==> src/rtl/dag_pkg.sv <==
// Shared types for the DAG access controller: sequencer states, requester ids,
// and the DAG register-index width.
package dag_pkg;
    localparam int IDX_W = 3;

    typedef enum logic [1:0] {
        IDLE = 2'd0,
        RUN  = 2'd1,
        DONE = 2'd2
    } bs_state_e;

    typedef enum logic {
        REQ_CORE = 1'b0,
        REQ_BS   = 1'b1
    } req_e;
endpackage

==> src/rtl/rr_arb2.sv <==
// Two-way round-robin arbiter (bit 0 = core, bit 1 = block sequencer) with a
// hold input that blocks all grants; the pointer names the requester that wins a tie.
module rr_arb2
    import dag_pkg::*;
(
    input  logic       clk,
    input  logic       rst,
    input  logic [1:0] i_req,
    input  logic       i_hold,
    output logic [1:0] o_gnt,
    output req_e       o_ptr
);
    req_e r_ptr;

    always_comb begin
        o_gnt = 2'b00;
        if (!i_hold) begin
            case (i_req)
                2'b01:   o_gnt = 2'b01;
                2'b10:   o_gnt = 2'b10;
                2'b11:   o_gnt = (r_ptr == REQ_CORE) ? 2'b01 : 2'b10;
                default: o_gnt = 2'b00;
            endcase
        end
    end

    // The winner hands priority to the other requester; no grant leaves it untouched.
    always_ff @(posedge clk or posedge rst) begin
        if (rst) begin
            r_ptr <= REQ_CORE;
        end else if (o_gnt[0]) begin
            r_ptr <= REQ_BS;
        end else if (o_gnt[1]) begin
            r_ptr <= REQ_CORE;
        end
    end

    assign o_ptr = r_ptr;
endmodule

==> src/rtl/dag_ctl.sv <==
// DAG access controller: merges single core accesses with a block sequencer
// that issues a counted burst of post-modify accesses, one access per cycle max.
module dag_ctl
    import dag_pkg::*;
#(
    parameter int CNT_W = 8
) (
    input  logic             clk,
    input  logic             rst,
    input  logic             core_req,
    input  logic             core_dgsclt,
    input  logic             core_mdfy,
    input  logic [IDX_W-1:0] core_iadd,
    input  logic [IDX_W-1:0] core_madd,
    output logic             core_gnt,
    input  logic             bs_start,
    input  logic             bs_dgsclt,
    input  logic [IDX_W-1:0] bs_iadd,
    input  logic [IDX_W-1:0] bs_madd,
    input  logic [CNT_W-1:0] bs_cnt,
    output logic             bs_busy,
    output logic             bs_done,
    input  logic             dg_hold,
    output logic             ps_dg_en,
    output logic             ps_dg_dgsclt,
    output logic             ps_dg_mdfy,
    output logic [IDX_W-1:0] ps_dg_iadd,
    output logic [IDX_W-1:0] ps_dg_madd
);
    bs_state_e        r_state;
    bs_state_e        w_state_nxt;
    logic [CNT_W-1:0] r_cnt;
    logic             r_bs_dgsclt;
    logic [IDX_W-1:0] r_bs_iadd;
    logic [IDX_W-1:0] r_bs_madd;
    logic [1:0]       w_req;
    logic [1:0]       w_gnt;
    req_e             w_ptr;

    // The sequencer only requests once in RUN, so a start never competes on its own edge.
    assign w_req = {r_state == RUN, core_req};

    rr_arb2 u_arb (
        .clk    (clk),
        .rst    (rst),
        .i_req  (w_req),
        .i_hold (dg_hold),
        .o_gnt  (w_gnt),
        .o_ptr  (w_ptr)
    );

    always_comb begin
        w_state_nxt = r_state;
        case (r_state)
            IDLE: begin
                if (bs_start) begin
                    w_state_nxt = (bs_cnt != '0) ? RUN : DONE;
                end
            end
            RUN: begin
                if (w_gnt[1] && (r_cnt == CNT_W'(1))) begin
                    w_state_nxt = DONE;
                end
            end
            DONE:    w_state_nxt = IDLE;
            default: w_state_nxt = IDLE;
        endcase
    end

    always_ff @(posedge clk or posedge rst) begin
        if (rst) begin
            r_state     <= IDLE;
            r_cnt       <= '0;
            r_bs_dgsclt <= 1'b0;
            r_bs_iadd   <= '0;
            r_bs_madd   <= '0;
        end else begin
            r_state <= w_state_nxt;
            if ((r_state == IDLE) && bs_start) begin
                r_cnt       <= bs_cnt;
                r_bs_dgsclt <= bs_dgsclt;
                r_bs_iadd   <= bs_iadd;
                r_bs_madd   <= bs_madd;
            end else if (w_gnt[1]) begin
                r_cnt <= r_cnt - CNT_W'(1);
            end
        end
    end

    // Output register: the access arbitrated at this edge is presented next cycle.
    always_ff @(posedge clk or posedge rst) begin
        if (rst) begin
            ps_dg_en     <= 1'b0;
            ps_dg_dgsclt <= 1'b0;
            ps_dg_mdfy   <= 1'b0;
            ps_dg_iadd   <= '0;
            ps_dg_madd   <= '0;
            core_gnt     <= 1'b0;
            bs_done      <= 1'b0;
        end else begin
            core_gnt <= w_gnt[0];
            bs_done  <= (r_state == DONE);
            if (w_gnt[0]) begin
                ps_dg_en     <= 1'b1;
                ps_dg_dgsclt <= core_dgsclt;
                ps_dg_mdfy   <= core_mdfy;
                ps_dg_iadd   <= core_iadd;
                ps_dg_madd   <= core_madd;
            end else if (w_gnt[1]) begin
                ps_dg_en     <= 1'b1;
                ps_dg_dgsclt <= r_bs_dgsclt;
                ps_dg_mdfy   <= 1'b0;
                ps_dg_iadd   <= r_bs_iadd;
                ps_dg_madd   <= r_bs_madd;
            end else begin
                ps_dg_en     <= 1'b0;
                ps_dg_dgsclt <= 1'b0;
                ps_dg_mdfy   <= 1'b0;
                ps_dg_iadd   <= '0;
                ps_dg_madd   <= '0;
            end
        end
    end

    assign bs_busy = (r_state != IDLE);
endmodule
==> config.mk <==
export PLATFORM = asap7
export DESIGN_NAME = dag_ctl
export DESIGN_NICKNAME = d
export VERILOG_FILES = /design/src/rtl/dag_pkg.sv /design/src/rtl/rr_arb2.sv /design/src/rtl/dag_ctl.sv
export SDC_FILE = /design/constraint.sdc
export NUM_CORES = 1
export LEC_CHECK = 0
export BUFFER_PORTS_ARGS = -buffer_cell BUFx2_ASAP7_75t_R
export CORE_AREA = 2 2 8.9 9.1
export CORNER = TC
export CTS_BUF_LIST = BUFx8_ASAP7_75t_R
export CTS_CLUSTER_DIAMETER = 25
export DETAILED_ROUTE_END_ITERATION = 10
export DIE_AREA = 0 0 10.9 11.1
export GPL_TIMING_DRIVEN = 1
export PLACE_DENSITY_LB_ADDON = 0.05
export SYNTH_ARGS = -nofsm -noshare
export SYNTH_HDL_FRONTEND = slang
export SYNTH_SLANG_ARGS = --single-unit
==> constraint.sdc <==
# times in ps, capacitances in fF
create_clock -name clk -period 340 [get_ports clk]
set_input_delay 68 -clock clk [delete_from_list [all_inputs] [get_ports clk]]
set_output_delay 68 -clock clk [all_outputs]
set_load 1 [all_outputs]
Yosys cells after proc, flatten, opt, wreduce, memory -nomap -nowiden
Cells that the tools add are included.
Widths: inputs -> output; s select.
{"block": "word_totals", "mem_bits_rw": 0, "register_bits": 29, "mem_bits_ro": 0, "memories": 0, "inputBits": 28, "latch_bits": 0, "wordCells": 50}
{"block": "classes", "n_shift": 0, "muxes": 20, "n_bitwise": 0, "eq_ne": 8, "mul": 0, "reduce_logical": 8, "add_sub_neg": 1, "n_lt_le_gt_ge": 0, "div_mod_pow": 0}
{"op": "$mux 8", "n": 2}
{"op": "$mux 3", "n": 4}
{"op": "$mux 2", "n": 5}
{"op": "$eq 8x1->1 const B", "n": 1}
{"op": "$reduce_bool 8->1", "n": 1}
{"op": "$sub 8x1->8 const B", "n": 1}
{"op": "$mux 1", "n": 7}
{"op": "$eq 2x2->1 const B", "n": 3}
{"op": "$pmux 2 s3", "n": 1}
{"op": "$reduce_bool 2->1", "n": 3}
{"op": "$eq 2x1->1 const B", "n": 2}
{"op": "$ne 2x2->1 const B", "n": 2}
{"op": "$pmux 2 s2", "n": 1}
{"op": "$logic_and 1x1->1", "n": 2}
{"op": "$logic_not 2->1", "n": 1}
{"op": "$reduce_and 2->1", "n": 1}

Longest topological paths before layout
{"block": "logic_depth", "ltp_word": 7, "depth_mapped": 5}

Cells and area by module
Synthesis repeated with hierarchy kept, for this count alone.
{"block": "hier_totals", "cells_unflattened": 145, "hier_area_um2": 21.243}
{"mod": "dag_ctl", "area_each_um2": 20.004, "seq_area_each_um2": 10.614, "cells_per_inst": 133, "n_inst": 1}
{"mod": "rr_arb2", "area_each_um2": 1.239, "seq_area_each_um2": 0.379, "cells_per_inst": 12, "n_inst": 1}

Worst setup path before layout
OpenSTA, ideal clock, no wires.
{"block": "synth_path", "path_kind": "register to register", "startpoint": "reg r_state[0]", "endpoint": "reg r_state[1]", "path_slack_ps": 80.2, "setup_time_ps": 19.0, "path_buffers": 0, "arrival_ps": 240.8, "path_stages_with_launch": 6, "required_ps": 321.0, "cell_sequence": "DFFASRHQNx1 INVx1 AND3x1 AND4x2 AND4x1 OA21x2"}
{"block": "synth_between", "elab_chain_cells": 7, "word_cells_on_any_way": 12, "cone_classes": "6 x eq/ne; 3 x mux; 3 x reduce/logical"}
{"element": "from (decl)", "line_no": "dag_ctl.sv:30", "text": "bs_state_e r_state;"}
{"element": "from (signal assigned)", "line_no": "dag_ctl.sv:78", "text": "r_state <= w_state_nxt;"}
{"element": "$eq 2x1->1", "line_no": "dag_ctl.sv:41, dag_ctl.sv:54"}
{"element": "$eq 2x2->1 or $eq 2x1->1 (tied branches)", "line_no": "rr_arb2.sv:18", "text": "case (i_req)"}
{"element": "$pmux 2 s3", "line_no": "rr_arb2.sv:18"}
{"element": "$mux 2", "line_no": "rr_arb2.sv:17", "text": "if (!i_hold) begin"}
{"element": "$logic_and 1x1->1", "line_no": "dag_ctl.sv:61", "text": "if (w_gnt[1] && (r_cnt == CNT_W'(1))) begin"}
{"element": "$ne 2x2->1 (no source line)"}
{"element": "$reduce_and 2->1 (no source line)"}
Several ways; a longest one is shown, not always the timed one.
A chain may end at the register's enable or synchronous reset.

Worst setup path after layout
Ends and elaborated chain as after synthesis.

==> reports/qor.txt <==
outcome = finished clean
Seq/Total Area, Yosys = 53.3%
final slew viol count = 0
first-pass GRT wire length = 733 µm
core footprint = 45.9 µm²
hold depth = 2
flops & latches, synth = 29
Max-cap violations = 0
Post-synth ARST share = 100%
fmax = 3.58 GHz
CTS resizes = 0
crit path buf inv count = 1
Ports = 40
YS warnings = 1
crit path capture type = flop
CP delay by family, top = simple AND/OR/NAND/NOR gates
H-tree depth reported by CTS = 2
Levels on crit path = 5
Max IR drop VDD = 2.49 mV
top cells by area, synth = DFFASRHQNx1 (53%), INVx1 (6.4%), OA21x2 (4.9%)
GPL Wtd Cong = 0.518
Die Span X = 10.9 µm
Mean Syn Cell Area = 0.150 µm²
fraction of layout cells with a size suffix above 1 = 36.3%
WL/cell = 1.77 µm
clk_skew = 2.29 ps
DR vias = 1545
GRT overflow = 0
placed inst area = 26.1 µm²
post-synth top area cell = DFFASRHQNx1
crit path kind = flop to flop
R2R cell count = 5
DRT Wirelength = 463 µm
Root Buffer = BUFx8
worst slew pin tran = 119 ps
final setup fails = 0
synth-to-layout area growth = 32.2%
Setup Buffers After CTS = 0
DRT Pass-1 Iters = 4
Synth Flop Type = DFFASRHQNx1
CP Max Fanout = 9
hold buffer count at cts = 0
Critical-path top delay cell = DFFASRHQNx1
Synth Cell Area = 20.6 µm²
vias per cell = 5.90
synth unique cells = 25
leak pwr = 0.0177 µW
CTS buffer count = 5
clock-pin transition on the worst setup and hold timing paths = 14 ps
slew margin rel. = 62.7%
Max Root-Sink Buffers = 2
Antenna Nets Post-Route = 0
Ant. Diodes = 0
chip height = 11.1 µm
Mapped Cells = 138
crit start category = flop
DR iter-0 viols = 14
die area = 121 µm²
number of cell rows = 25
Starting Density = 44.9%
dominant cell by count in the synthesized netlist = INVx1
worst hold path class = input port to flop
Critical Path AT = 308 ps
post-route cell area = 27.3 µm²
pwr/cell area = 14500 nW/µm²
CTS tree = done
vias in the first global route = 1492
top cell type's share of synthesized area = 53.3%
Final Hold Viols = 0
CP max stage delay = 85 ps
Critical Path RT = 369 ps
Final #Nets = 239
final worst path period share = 82.1%
largest net degree at the start of global routing = 30
Skew-Pair Late Insertion Delay = 47 ps
CP Cell Sequence = INVx1 > AND3x1 > AND4x2 > AND4x1 > OA21x2
min Tclk post-route = 279 ps
unrepaired setup endpoints after global routing = false
clock tree sinks = 29
DRC viols = 0
buffers added on ports = 39
final setup TNS = 0 ps
Synth top cells by count = INVx1 (30), DFFASRHQNx1 (29), OA21x2 (10)
Final HPWL DP = 353 µm
GRT Util Overall = 4.82%
[sequential cells by signal, indices dropped and copies added (netlist names)]
register / cells
r_cnt: 8
r_state: 2
r_bs_madd: 3
ps_dg_dgsclt: 1
ps_dg_iadd: 3
r_bs_iadd: 3
ps_dg_mdfy: 1
core_gnt: 1
u_arb.o_ptr: 1
ps_dg_madd: 3
ps_dg_en: 1
r_bs_dgsclt: 1
bs_done: 1
[cell usage in the layout (no fill, tap or decap), types with 6 or more instances in the layout]
cell type	synthesis	routed
AND2x2	6	6
AND3x1	7	7
AO21x1	7	7
AO32x1	8	8
BUFx2	2	39
BUFx8	0	6
DFFASRHQNx1	29	29
INVx1	30	31
OA21x2	10	10
OR3x1	9	9
TIEHIx1	1	29
[report_power, final]
part	internal (µW)	switching, µW
sequential	141	25.9
combinational	68.5	60.0
clock	61.3	38.0
[area by class of cell]
class | count | area [µm²]
fillers | 269 | 18.7
flip-flops and latches | 29 | 11.0
multi-input cells | 76 | 8.14
repair buffers | 40 | 2.93
well taps | 50 | 1.46
inverters | 30 | 1.31
tie cells | 29 | 1.27
clock buffers | 6 | 1.05
clock inverters | 2 | 0.117
[cells by family (layout without fill, tap and decap cells)]
| kind of cell | Yosys count | count (layout) | synth area share (%) |
|---|---|---|---|
| compound gates | 35 | 35 | 19.3 |
| other cells | 1 | 29 | 0.212 |
| xor+xnor | 1 | 1 | 0.777 |
| flops | 29 | 29 | 53.3 |
| buf+inv | 32 | 78 | 7.07 |
| simple gates | 40 | 40 | 19.4 |
[routing by layer]
| metal | wire [µm] | part of all wire, % | GRT usage [%] | up-vias |
|---|---|---|---|---|
| M7 | 0 | 0 | 0 | - |
| M6 | 0 | 0 | 0 | 0 |
| M5 | 36 | 7.8 | 3.18 | 0 |
| M4 | 37 | 8.0 | 2.05 | 27 |
| M3 | 207 | 45 | 8.42 | 82 |
| M2 | 182 | 39 | 10.2 | 840 |
| M1 | - | - | - | 596 |
[worst paths after layout]
kind	end	slack (ps)	from
worst min-delay path	ps_dg_mdfy	41	core_mdfy
worst min register to register	ps_dg_iadd[1]	72	r_bs_iadd[1]
max in group asynchronous	r_cnt[1]	261	rst
min in group asynchronous	bs_done	55	rst
worst max register to register	r_state[1]	61	r_state[0]
worst max-delay path	r_state[1]	61	r_state[0]
[stage by stage]
stage | setup slack, ps | utilization [%] | std cells | power [µW] | hold WS (ps)
after floorplan | 80.2 | - | 166 | 267 | 70.3
after global placement | 67.0 | 56.8 | 254 | 295 | 71.6
after detailed placement | 62.7 | 56.8 | 254 | 297 | 72.0
after CTS | 59.6 | 59.4 | 262 | 396 | 40.7
after global routing | 54.4 | 59.4 | 262 | 410 | 40.1
final | 60.9 | 59.4 | 262 | 395 | 41.2
(Power assumes the default switching activity.)
